<file path="src/rtl/vote_pkg.sv">
// Shared definitions for the vote frame assembler: voter count, legal id range,
// FSM state encoding and a helper that maps a voter id to its frame bit.
package vote_pkg;

  localparam int NUM_VOTERS  = 5;
  localparam int VOTE_ID_MIN = 1;
  localparam int VOTE_ID_MAX = 5;

  typedef enum logic [1:0] {
    IDLE    = 2'd0,
    COLLECT = 2'd1,
    HOLD    = 2'd2
  } vote_state_t;

  // One-hot frame mask for a voter id; all-zero for an illegal id.
  function automatic logic [NUM_VOTERS:1] vote_mask(input logic [2:0] id);
    logic [NUM_VOTERS:1] m;
    m = '0;
    for (int i = VOTE_ID_MIN; i <= VOTE_ID_MAX; i++) begin
      if (int'(id) == i) m[i] = 1'b1;
    end
    return m;
  endfunction

endpackage

</file>
<file path="src/rtl/vote_timer.sv">
// Frame timer: restarted at the first vote of a frame, advances while the frame
// is collecting, and flags expiry on the edge that must close the frame.
module vote_timer #(
  parameter int unsigned TIMEOUT = 16
) (
  input  logic clk,
  input  logic rst,
  input  logic start,
  input  logic clear,
  input  logic enable,
  output logic expire
);

  localparam int unsigned CW = $clog2(TIMEOUT + 1);
  localparam logic [CW-1:0] LAST = CW'(TIMEOUT - 1);

  logic [CW-1:0] count_q, count_d;

  // The first vote's edge loads count 0; the edge seeing LAST closes the frame.
  assign expire = enable && (count_q == LAST);

  always_comb begin
    count_d = count_q;
    if (start || clear) begin
      count_d = '0;
    end else if (enable && !expire) begin
      count_d = count_q + CW'(1);
    end
  end

  always_ff @(posedge clk or posedge rst) begin
    if (rst) begin
      count_q <= '0;
    end else begin
      count_q <= count_d;
    end
  end

endmodule

</file>
<file path="src/rtl/vote_frame_assembler.sv">
// Assembles five serial single-bit votes into a registered 5-bit frame for the
// downstream 3-of-5 majority stage, closing incomplete frames on timeout.
module vote_frame_assembler
  import vote_pkg::*;
#(
  parameter int unsigned TIMEOUT = 16
) (
  input  logic                  clk,
  input  logic                  rst,
  input  logic                  vote_valid,
  output logic                  vote_ready,
  input  logic [2:0]            vote_id,
  input  logic                  vote_bit,
  output logic [NUM_VOTERS:1]   x,
  output logic [NUM_VOTERS:1]   present,
  output logic                  x_valid,
  input  logic                  x_ready,
  output logic                  timed_out,
  output logic                  err,
  output vote_state_t           state_dbg
);

  // Handshakes: a transfer happens on a rising edge where valid && ready are
  // both high; valid never waits on ready, and a held frame stays unchanged
  // until it is taken.

  vote_state_t         state_q, state_d;
  logic [NUM_VOTERS:1] x_q, x_d;
  logic [NUM_VOTERS:1] present_q, present_d;
  logic                timed_out_q, timed_out_d;
  logic                err_q, err_d;

  logic [NUM_VOTERS:1] vote_sel;
  logic                vote_acc;
  logic                id_legal;
  logic                dup;
  logic                take_vote;
  logic                handshake;
  logic                frame_full;
  logic                timer_start;
  logic                timer_clear;
  logic                timer_en;
  logic                timer_expire;

  always_comb begin
    vote_sel    = vote_mask(vote_id);
    vote_acc    = vote_valid && vote_ready;
    id_legal    = |vote_sel;
    dup         = |(vote_sel & present_q);
    take_vote   = vote_acc && id_legal && !dup;
    handshake   = (state_q == HOLD) && x_ready;
    timer_start = (state_q == IDLE) && take_vote;
    timer_clear = handshake;
    timer_en    = (state_q == COLLECT);
  end

  vote_timer #(
    .TIMEOUT (TIMEOUT)
  ) u_timer (
    .clk    (clk),
    .rst    (rst),
    .start  (timer_start),
    .clear  (timer_clear),
    .enable (timer_en),
    .expire (timer_expire)
  );

  // Vote capture: illegal and duplicate votes are consumed but only raise err.
  always_comb begin
    x_d         = x_q;
    present_d   = present_q;
    timed_out_d = timed_out_q;
    err_d       = vote_acc && !take_vote;
    if (handshake) begin
      x_d         = '0;
      present_d   = '0;
      timed_out_d = 1'b0;
    end else if (take_vote) begin
      present_d = present_q | vote_sel;
      x_d       = (x_q & ~vote_sel) | (vote_bit ? vote_sel : '0);
    end
    frame_full = &present_d;
    // A vote completing the frame on the expiry edge wins over the timeout.
    if ((state_q == COLLECT) && timer_expire && !frame_full) begin
      timed_out_d = 1'b1;
    end
  end

  always_ff @(posedge clk or posedge rst) begin
    if (rst) begin
      x_q         <= '0;
      present_q   <= '0;
      timed_out_q <= 1'b0;
      err_q       <= 1'b0;
    end else begin
      x_q         <= x_d;
      present_q   <= present_d;
      timed_out_q <= timed_out_d;
      err_q       <= err_d;
    end
  end

  always_ff @(posedge clk or posedge rst) begin
    if (rst) begin
      state_q <= IDLE;
    end else begin
      state_q <= state_d;
    end
  end

  always_comb begin
    state_d = state_q;
    case (state_q)
      IDLE:    if (take_vote) state_d = COLLECT;
      COLLECT: if (frame_full || timer_expire) state_d = HOLD;
      HOLD:    if (x_ready) state_d = IDLE;
      default: state_d = IDLE;
    endcase
  end

  always_comb begin
    vote_ready = (state_q != HOLD);
    x_valid    = (state_q == HOLD);
    x          = x_q;
    present    = present_q;
    timed_out  = timed_out_q;
    err        = err_q;
    state_dbg  = state_q;
  end

endmodule

</file>
<file path="config.mk">
export PLATFORM = ihp-sg13g2
export DESIGN_NAME = vote_frame_assembler
export DESIGN_NICKNAME = d
export VERILOG_FILES = /design/src/rtl/vote_pkg.sv /design/src/rtl/vote_timer.sv /design/src/rtl/vote_frame_assembler.sv
export SDC_FILE = /design/constraint.sdc
export NUM_CORES = 1
export LEC_CHECK = 0
export BUFFER_PORTS_ARGS = -buffer_cell sg13g2_buf_2
export CAP_MARGIN = 20
export CORE_UTILIZATION = 35
export DETAILED_ROUTE_END_ITERATION = 8
export GPL_TIMING_DRIVEN = 0
export HOLD_SLACK_MARGIN = 0.12
export PLACE_DENSITY = 0.55
export SETUP_SLACK_MARGIN = 0.2
export SYNTH_ARGS = -nofsm -noshare
export SYNTH_HDL_FRONTEND = slang
export SYNTH_SLANG_ARGS = --single-unit
</file>
<file path="constraint.sdc">
create_clock -name clk -period 1.7 [get_ports clk]
set_input_delay 0.34 -clock clk [delete_from_list [all_inputs] [get_ports clk]]
set_output_delay 0.34 -clock clk [all_outputs]
set_load 0.03 [all_outputs]
</file>
==> results.py, run 1 <==
metrics = {
    "timing": {
        "max_slew_margin_pct": 91.17,
        "fin_tns_setup_ns": 0,
        "hold_viol_final": 0,
        "drv_fanout": 0,
        "drv_slew": 0,
        "fmax_mhz": 779.5,
        "timing.final.crit_share_pct": 75.46,
        "rsz0062_at_grt": "no",
        "worstMarginPinSlew_ns": 0.2214,
        "setup_viol": 0,
        "fin_skew_ns": 0.003415,
        "fin_crit_ns": 1.283,
    },
    "cells_and_area": {
        "final_cell_mix": "24 x buf_2, 19 x dfrbpq_1",
        "register_area_um2": 930.8,
        "nets": 153,
        "n_fill_cell": 313,
        "diodes": 0,
        "multi_input_area_um2": 818.3,
        "syn_to_final_growth_pct": 17.38,
        "final_common_cell": "buf_2",
        "drive_above_1_share_pct": 24.31,
    },
    "clocking": {
        "ctsResizeCount": 0,
        "cts_setup_buffers": 0,
        "cts_tree": "built",
        "cts_hold_buffers": 0,
        "cts_buffer_depth": 2,
        "numCtsBuffers": 5,
        "cts.clk_slew.worst_paths_ns": 0.04,
        "cts_root_buf": "buf_4",
        "cts-htree-levels": 2,
        "cts_sinks": 19,
        "clk_latency_ns": 0.19,
    },
    "drt": {
        "drcViolationCount": 0,
        "wl_metal4_um": 21,
        "vias": 837,
        "routedLengthmetal2_mm": 1.809,
        "via_per_inst": 5.813,
        "dr_wl_metal3_mm": 1.534,
        "wl_mm": 3.365,
        "drtAntennaViolNets": 0,
        "dr.pass1.iters": 4,
        "drt_iter0_drc": 55,
        "wl_per_cell_um": 23.37,
    },
    "global_route": {
        "grt-ovfl-total": 0,
        "grt_pass1_wl_mm": 5.623,
        "grt_use_total_pct": 4.682,
        "antenna_found_initial": 0,
        "grt_max_degree": 9,
        "grt_pass1_vias": 879,
    },
    "synth": {
        "ys_types": 27,
        "synth_area_um2": 1858,
        "ys.warnings.count": 1,
        "synth-seq-area-share_pct": 50.10,
        "synth_nets": 118,
        "netlist_instances": 110,
        "syn_area_per_cell_um2": 16.89,
        "synth_seq_cells": 19,
    },
    "floorplanning": {
        "io_pins": 24,
        "die_w_um": 107.9,
        "coreArea_um2": 4932,
        "fp.dieH_um": 107.9,
        "initial_core_util_pct": 37.67,
        "dieArea_um2": 11630,
        "taps": 0,
        "rows": 18,
    },
    "setup_path": {
        "crit_required_ns": 1.77,
        "r2r.worst_path.cells": 7,
        "r2r-start": "state_dbg[0]$_DFFE_PP0P_",
        "crit_type": "in2reg",
        "path_max_fanout": 8,
        "worstSetupStartpoint": "vote_id[0]",
        "crit_arrival_ns": 1.35,
        "end_kind": "register",
        "rrSetupSlack_ns": 0.46,
        "startpoint_type": "input pin",
    },
    "placed_design": {
        "io_buffer_count": 23,
        "routabilityCongestion": 0.4705,
        "dp_hpwl_mm": 2.698,
    },
    "power_and_ir_drop": {
        "p_leak_nw": 180.0,
        "irDropWorstVdd_v": 0.008941,
        "total_power_w": 0.001746,
        "power_density_nw_per_um2": 800.8,
    },
    "worst_hold_path": {
        "hp-class": "reg2reg",
        "min_from": "timed_out$_DFFE_PP0P_",
        "hold_depth": 2,
    },
    "job": {
        "cap_viol_max_count": 0,
    },
    "status": {
        "status": "complete, no violations",
    },
}
==> cell type report <==
cell class	count	area share, %
sequential	19	42.68
timing repair buffer	28	11.23
buffer	2	2.496
clock buffer	5	3.328
inverter	9	2.496
multi-input combinational	80	37.52
clock inverter	1	0.2496
==> path summary, 6_finish.rpt <==
kind / end
min in group asynchronous: u_timer.count_q[4]$_DFFE_PP0P_
min: timed_out$_DFFE_PP0P_
max in group asynchronous: err$_DFF_PP0_
min reg2reg: timed_out$_DFFE_PP0P_
max: u_timer.count_q[0]$_DFFE_PP0P_
max reg2reg: state_dbg[1]$_DFFE_PP0P_
==> cells by family (layout without fill, tap and decap cells) <==
| kind of cell | after synthesis | count (layout) | synth area share, % |
|---|---|---|---|
| simple gates | 51 | 51 | 25.59 |
| compound gates | 21 | 21 | 11.03 |
| flops | 19 | 19 | 50.10 |
| buf+inv | 11 | 45 | 5.859 |
| mux | 6 | 6 | 5.859 |
| xor+xnor | 2 | 2 | 1.563 |
==> registers in the layout, indices dropped and copies added, names as in the netlist <==
name             count
timed_out            1
state_dbg            2
x                    5
u_timer.count_q      5
err                  1
present              5
==> layer usage <==
layer   vias up  GRT usage, %  part of all wire, %
Metal2      369         12.45                   54
Metal3        6         6.947                   46
Metal1      462             -                    -
Metal4        0             0                 0.62
Metal5        -             0                    0
==> synthesized netlist by cell type (all sizes together) <==
master,number,share of area (%)
and2,7,3.4
dfrbpq,19,50
a22oi,1,0.58
or4,1,0.78
nand3b,2,1.4
a21oi,9,4.7
and4,1,0.78
xnor2,1,0.78
o21ai,9,4.4
inv,9,2.9
buf,2,2.9
nand3,3,1.5
nand2,9,3.5
mux2,6,5.9
nor2,9,3.5
nand2b,3,1.8
nor3,9,4.8
nand4,1,0.59
a21o,2,1.4
xor2,1,0.78
nor4,1,1.2
nor2b,5,2.4
==> critical path: stages <==
cell and delay [ns]:
buf_2 0.08, buf_16 0.08, buf_1 0.15, nand2b_1 0.14
mux2_1 0.14, o21ai_1 0.15, a21o_1 0.21, nor3_1 0.06
==> metrics by stage <==
step	std cells	hold slack, ns	setup slack (ns)	util (%)	instance area, µm²
2_1_floorplan	110	0.2664	0.5174	-	1858
3_3_place_gp	133	0.2780	0.3811	41.91	2067
3_5_place_dp	138	0.2817	0.2130	42.64	2103
4_1_cts	144	0.2933	0.4056	44.22	2181
5_1_grt	144	0.3072	0.3129	44.22	2181
6_report	144	0.2952	0.4172	44.22	2181
==> report_power, final <==
group	internal, W	switching [W]	total [W]
Sequential	0.000862	0.0000971	0.000959
Combinational	0.000238	0.000339	0.000578
Clock	0.000110	0.0000993	0.000209
Power figures use the tool's default switching activity.
==> inputs of run 2 (changes only) <==
Settings changed: ABC_AREA set to 1.
Clock period 1.7 ns to 1.25 ns, I/O delays scaled along.
==> results.py, run 2 <==
metrics = {
    "power_and_ir_drop": {
        "seqPwrFrac_pct": 50.1,
        "power_density_nw_per_um2": 1041,
        "clkPwrFrac_pct": 12.4,
        "p_int_w": 0.001740,
        "p_comb_share_pct": 37.6,
        "total_power_w": 0.002549,
        "switching_share_pct": 31.72,
        "irDropWorstVdd_v": 0.01074,
        "p_leak_nw": 163.7,
        "p_switching_w": 0.0008085,
    },
    "cells_and_area": {
        "drive_above_1_share_pct": 42.78,
        "design_area_um2": 2448,
        "n_fill_cell": 310,
        "diodes": 0,
        "final_common_cell": "buf_2",
        "syn_to_final_growth_pct": 33.70,
        "nets": 187,
        "final_cell_mix": "24 x buf_2, 23 x buf_1, 17 x dfrbpq_1",
    },
    "setup_path": {
        "crit_required_ns": 1.32,
        "worstSetupStartpoint": "state_dbg[1]$_DFFE_PP0P_",
        "crit_type": "reg2reg",
        "end_kind": "register",
        "path_max_fanout": 4,
        "rrSetupSlack_ns": 0.15,
        "endpoint": "state_dbg[1]$_DFFE_PP0P_",
        "r2r-start": "state_dbg[1]$_DFFE_PP0P_",
        "startpoint_type": "register",
        "crit_arrival_ns": 1.18,
        "reg2reg_to": "state_dbg[1]$_DFFE_PP0P_",
        "r2r.worst_path.cells": 13,
    },
    "synth": {
        "yosys.cell_count.top_type": "dfrbpq_1",
        "ys.warnings.count": 1,
        "yosys-top-cells-count": "19 x dfrbpq_1, 18 x inv_1, 14 x nand2_1",
        "synth_nets": 131,
        "syn_area_per_cell_um2": 14.88,
        "synth_seq_cells": 19,
        "synth.top_cell.area_share_pct": 50.84,
        "ys_types": 21,
        "synth-main-ff-cell": "dfrbpq_1",
        "netlist_instances": 123,
        "synth-seq-area-share_pct": 50.84,
        "synth_area_leaders": "dfrbpq_1 51%, nand2_1 5.6%, inv_1 5.4%",
        "synth_area_um2": 1831,
        "yosysTopAreaCell": "dfrbpq_1",
    },
    "timing": {
        "rsz0062_at_grt": "yes",
        "fin_crit_ns": 1.105,
        "fin_tns_setup_ns": 0,
        "holdWs_ns": 0.2892,
        "fin_skew_ns": 0.005998,
        "timing.final.crit_share_pct": 88.39,
        "worstMarginPinSlew_ns": 0.2378,
        "setup_viol": 0,
        "drv_fanout": 0,
        "hold_viol_final": 0,
        "fmax_mhz": 905.1,
        "max_slew_margin_pct": 90.52,
        "drv_slew": 0,
    },
    "drt": {
        "drt_iter0_drc": 34,
        "wl_mm": 3.687,
        "wl_per_cell_um": 20.48,
        "dr.pass1.iters": 4,
        "via_per_inst": 5.256,
        "drcViolationCount": 0,
        "drtAntennaViolNets": 0,
        "vias": 946,
    },
    "clocking": {
        "cts_root_buf": "buf_4",
        "numCtsBuffers": 5,
        "cts_sinks": 19,
        "cts_buffer_depth": 2,
        "cts-htree-levels": 2,
        "clk_latency_ns": 0.19,
        "cts.clk_slew.worst_paths_ns": 0.04,
        "cts_tree": "built",
    },
    "floorplanning": {
        "coreArea_um2": 4899,
        "die_w_um": 107.3,
        "io_pins": 24,
        "fp.dieH_um": 107.3,
        "rows": 18,
        "initial_core_util_pct": 37.37,
        "dieArea_um2": 11520,
        "taps": 0,
    },
    "worst_hold_path": {
        "hp-class": "reg2reg",
    },
    "global_route": {
        "grt_use_total_pct": 4.575,
        "grt_pass1_wl_mm": 5.544,
        "grt_max_degree": 9,
        "antenna_found_initial": 0,
        "grt_pass1_vias": 953,
        "grt-ovfl-total": 0,
    },
    "placed_design": {
        "dp_hpwl_mm": 2.718,
        "routabilityCongestion": 0.4716,
        "place_area_um2": 2077,
        "io_buffer_count": 23,
    },
    "job": {
        "cap_viol_max_count": 0,
    },
    "status": {
        "status": "complete, no violations",
    },
}
run 2: timing repair:
item                       CTS  global route
setup buffers               15             8
hold buffers                 0             0
setup endpoints to repair    5            14
resized for setup            4            16
pin swaps                    7             5
run 2: how the worst min path moves through the flow:
stage / startpoint / endpoint / slack (ns) / cells past startpoint
floorplan: u_timer.count_q[4]$_DFFE_PP0P_ / u_timer.count_q[4]$_DFFE_PP0P_ / 0.26 / 1
global placement: u_timer.count_q[4]$_DFFE_PP0P_ / u_timer.count_q[4]$_DFFE_PP0P_ / 0.27 / 1
detailed placement: u_timer.count_q[4]$_DFFE_PP0P_ / u_timer.count_q[4]$_DFFE_PP0P_ / 0.27 / 1
CTS: u_timer.count_q[4]$_DFFE_PP0P_ / u_timer.count_q[4]$_DFFE_PP0P_ / 0.28 / 1
global route: vote_valid / err$_DFF_PP0_ / 0.30 / 3
finish: u_timer.count_q[4]$_DFFE_PP0P_ / u_timer.count_q[4]$_DFFE_PP0P_ / 0.29 / 1
run 2: logic make-up after synthesis:
family	Yosys count	synth area share, %
flops	19	50.84
buf+inv	23	7.929
simple gates	65	32.71
compound gates	16	8.521
run 2: per-layer routing:
metal / share of wire [%] / wire, µm / vias to the layer above / global-route usage, %
Metal1: - / - / 510 / -
Metal2: 58 / 2155 / 425 / 12.22
Metal3: 40 / 1462 / 11 / 6.619
Metal4: 1.8 / 68 / 0 / 0.1704
Metal5: 0 / 0 / - / 0
run 2: area by class of cell:
type | instances | area [µm²] | share of cell area, %
multi-input cells | 81 | 807.4 | 32.99
inverters | 23 | 157.9 | 6.449
clock buffers | 7 | 87.09 | 3.558
repair buffers | 49 | 455.4 | 18.61
flip-flops and latches | 19 | 934.4 | 38.18
clock inverters | 1 | 5.443 | 0.2224
run 2: critical path: stages, from the launching register on:
cell and delay (ns):
dfrbpq_2 0.20, inv_4 0.03, nor2_2 0.04, nor2b_2 0.07, nand2_2 0.06, nor2_2 0.09
nand3_1 0.12, nand2_1 0.06, nand2_2 0.06, nor2_2 0.06, nand2_2 0.06, nand2_2 0.04
nand3_1 0.06, nand2_1 0.04
run 2: power groups by stage:
stage | clock network (W) | registers (W) | logic, W
6_report | 0.000315 | 0.00128 | 0.000957
5_1_grt | 0.000349 | 0.00129 | 0.00104
4_1_cts | 0.000319 | 0.00127 | 0.000866
3_5_place_dp | 0 | 0.00129 | 0.000787
3_3_place_gp | 0 | 0.00128 | 0.000777
2_1_floorplan | 0 | 0.00145 | 0.000363
run 2: per-stage QoR:
| stage | utilization, % | std cells | setup slack (ns) |
|---|---|---|---|
| after floorplan | - | 123 | 0.1216 |
| after global placement | 41.96 | 146 | -0.06082 |
| after detailed placement | 42.41 | 149 | -0.05545 |
| after CTS | 47.11 | 172 | 0.1478 |
| after global routing | 49.96 | 180 | 0.06000 |
| final | 49.96 | 180 | 0.1451 |
==> inputs of run 3 (changes only) <==
Settings changed: CORE_UTILIZATION 35 to 30, PLACE_DENSITY 0.55 to 0.48, SYNTH_HIERARCHICAL set to 1.
==> results.py, run 3 <==
metrics = {
    "synth": {
        "synth-main-ff-cell": "dfrbpq_1",
        "yosys.cell_count.top_type": "inv_1",
        "synth_seq_cells": 19,
        "synth_nets": 142,
        "synth_area_leaders": "dfrbpq_1 48%, nor2_2 7.3%, nand3_1 6.5%",
        "synth_area_um2": 1943,
        "syn_area_per_cell_um2": 14.50,
        "yosys-top-cells-count": "20 x inv_1, 19 x dfrbpq_1, 14 x nand3_1",
        "synth.top_cell.area_share_pct": 47.90,
        "synth-seq-area-share_pct": 47.90,
        "netlist_instances": 134,
        "yosysTopAreaCell": "dfrbpq_1",
        "ys.warnings.count": 4,
        "ys_types": 18,
    },
    "global_route": {
        "grt_max_degree": 9,
        "grt_use_total_pct": 4.274,
        "antenna_found_initial": 0,
        "grt_pass1_vias": 1035,
        "grt_pass1_wl_mm": 6.321,
        "grt-ovfl-total": 0,
    },
    "floorplanning": {
        "dieArea_um2": 13340,
        "initial_core_util_pct": 32.07,
        "taps": 0,
        "coreArea_um2": 6060,
        "io_pins": 24,
        "fp.dieH_um": 115.5,
        "die_w_um": 115.5,
        "rows": 20,
    },
    "drt": {
        "wl_per_cell_um": 20.76,
        "dr.pass1.iters": 4,
        "wl_mm": 3.985,
        "via_per_inst": 5.214,
        "dr_wl_metal3_mm": 1.550,
        "drtAntennaViolNets": 0,
        "drcViolationCount": 0,
        "routedLengthmetal2_mm": 2.390,
        "wl_metal4_um": 44,
        "highest_layer": "Metal4",
        "vias": 1001,
        "drt_iter0_drc": 68,
    },
    "power_and_ir_drop": {
        "irDropWorstVdd_v": 0.006083,
        "power_density_nw_per_um2": 1042,
        "total_power_w": 0.002657,
        "p_leak_nw": 230.1,
    },
    "timing": {
        "fin_skew_ns": 0.004195,
        "timing.final.crit_share_pct": 96.81,
        "fin_tns_setup_ns": 0,
        "fin_crit_ns": 1.210,
        "setup_viol": 0,
        "hold_viol_final": 0,
        "drv_slew": 0,
        "holdWs_ns": 0.2867,
        "fmax_mhz": 826.4,
        "worstMarginPinSlew_ns": 0.3181,
        "max_slew_margin_pct": 87.31,
        "rsz0062_at_grt": "yes",
        "drv_fanout": 0,
    },
    "clocking": {
        "cts_tree": "built",
        "cts_buffer_depth": 2,
        "numCtsBuffers": 5,
        "cts-htree-levels": 2,
        "cts_root_buf": "buf_4",
        "cts_sinks": 19,
        "cts.clk_slew.worst_paths_ns": 0.04,
        "clk_latency_ns": 0.19,
    },
    "status": {
        "status": "complete, no violations",
    },
    "placed_design": {
        "dp_cells": 160,
        "routabilityCongestion": 0.4617,
        "dp_hpwl_mm": 2.885,
        "place_area_um2": 2186,
        "io_buffer_count": 23,
    },
    "setup_path": {
        "end_kind": "register",
        "cp_top_family": "simple AND/OR/NAND/NOR gates",
        "rrSetupSlack_ns": 0.04,
        "crit_type": "reg2reg",
        "startpoint_type": "register",
        "crit_chain": "inv_4, nor2_2, nor2b_2, nand2_2, nor2_2, nand3_1, nand2b_1, nand2_2, nor2_2, nand2_2, nand2_2, nand3_1, nand2_1",
        "max_stage_delay_ns": 0.20,
        "crit_arrival_ns": 1.28,
        "crit_top_cell": "nand2_2",
        "crit_slowest_cell": "dfrbpq_2",
        "path_max_fanout": 4,
        "crit_required_ns": 1.32,
        "cp_num_buf_inv": 1,
    },
    "cells_and_area": {
        "n_fill_cell": 408,
        "syn_to_final_growth_pct": 31.19,
        "drive_above_1_share_pct": 42.19,
        "final_common_cell": "buf_2",
        "diodes": 0,
        "fin_cells": 192,
        "design_area_um2": 2549,
        "nets": 199,
        "final_cell_mix": "26 x buf_2, 22 x buf_1, 16 x inv_1, 16 x dfrbpq_1",
    },
    "job": {
        "cap_viol_max_count": 0,
    },
    "worst_hold_path": {
        "hp-class": "in2reg",
    },
}
==> run 3: final timing paths <==
| check | startpoint | endpoint | cells past startpoint |
|---|---|---|---|
| setup reg to reg | state_dbg[1]$_DFFE_PP0P_ | state_dbg[1]$_DFFE_PP0P_ | 13 |
| max in group asynchronous | rst | present[2]$_DFF_PP0_ | 3 |
| setup / recovery | state_dbg[1]$_DFFE_PP0P_ | state_dbg[1]$_DFFE_PP0P_ | 13 |
| hold / removal | x_ready | state_dbg[1]$_DFFE_PP0P_ | 4 |
| hold reg to reg | u_timer/count_q[4]$_DFFE_PP0P_ | u_timer/count_q[4]$_DFFE_PP0P_ | 2 |
| min in group asynchronous | rst | u_timer/count_q[0]$_DFFE_PP0P_ | 2 |
==> run 3: worst register-to-register path: cells and delay by family, from the launching register on <==
kind | cells | stage delay (ns)
AND/OR/NAND/NOR | 12 | 0.86
buffers and inverters | 1 | 0.03
flip-flops | 1 | 0.20
==> run 3: per-layer routing <==
layer	vias up	track usage [%]
Metal1	558	-
Metal2	433	10.99
Metal3	10	6.654
Metal4	0	0
Metal5	-	0
==> run 3: through the flow <==
stage                     setup WS (ns)  util (%)
after floorplan                 0.04421         -
after global placement          -0.1401     35.72
after detailed placement        -0.1798     36.08
after CTS                       0.05982     40.63
after global routing           -0.07104     42.07
final                           0.03992     42.07
==> run 3: power by group <==
| part | internal, W | total, W | switching, W |
|---|---|---|---|
| Combinational | 0.000445 | 0.00105 | 0.000604 |
| Sequential | 0.00118 | 0.00129 | 0.000113 |
| Clock | 0.000167 | 0.000312 | 0.000145 |
| Total | 0.00179 | 0.00266 | 0.000861 |
==> run 3: cell families after synthesis <==
group / synth area share (%)
compound gates: 7.561
flops: 47.90
buf+inv: 7.843
simple gates: 36.70
==> run 3: final cells by class <==
cell class | count | area [µm²] | share of cell area (%)
multi-input combinational | 91 | 885.4 | 34.73
sequential | 19 | 936.2 | 36.73
clock buffer | 7 | 87.09 | 3.416
timing repair buffer | 50 | 466.3 | 18.29
inverter | 24 | 168.7 | 6.619
clock inverter | 1 | 5.443 | 0.2135
==> run 3: repair_timing <==
item,4_1_cts,5_1_grt
hold buffers,0,0
hold endpoints to repair,0,0
pin swaps,12,7
resized for setup,7,16
setup buffers,21,3
endpoints found under the setup margin,10,16
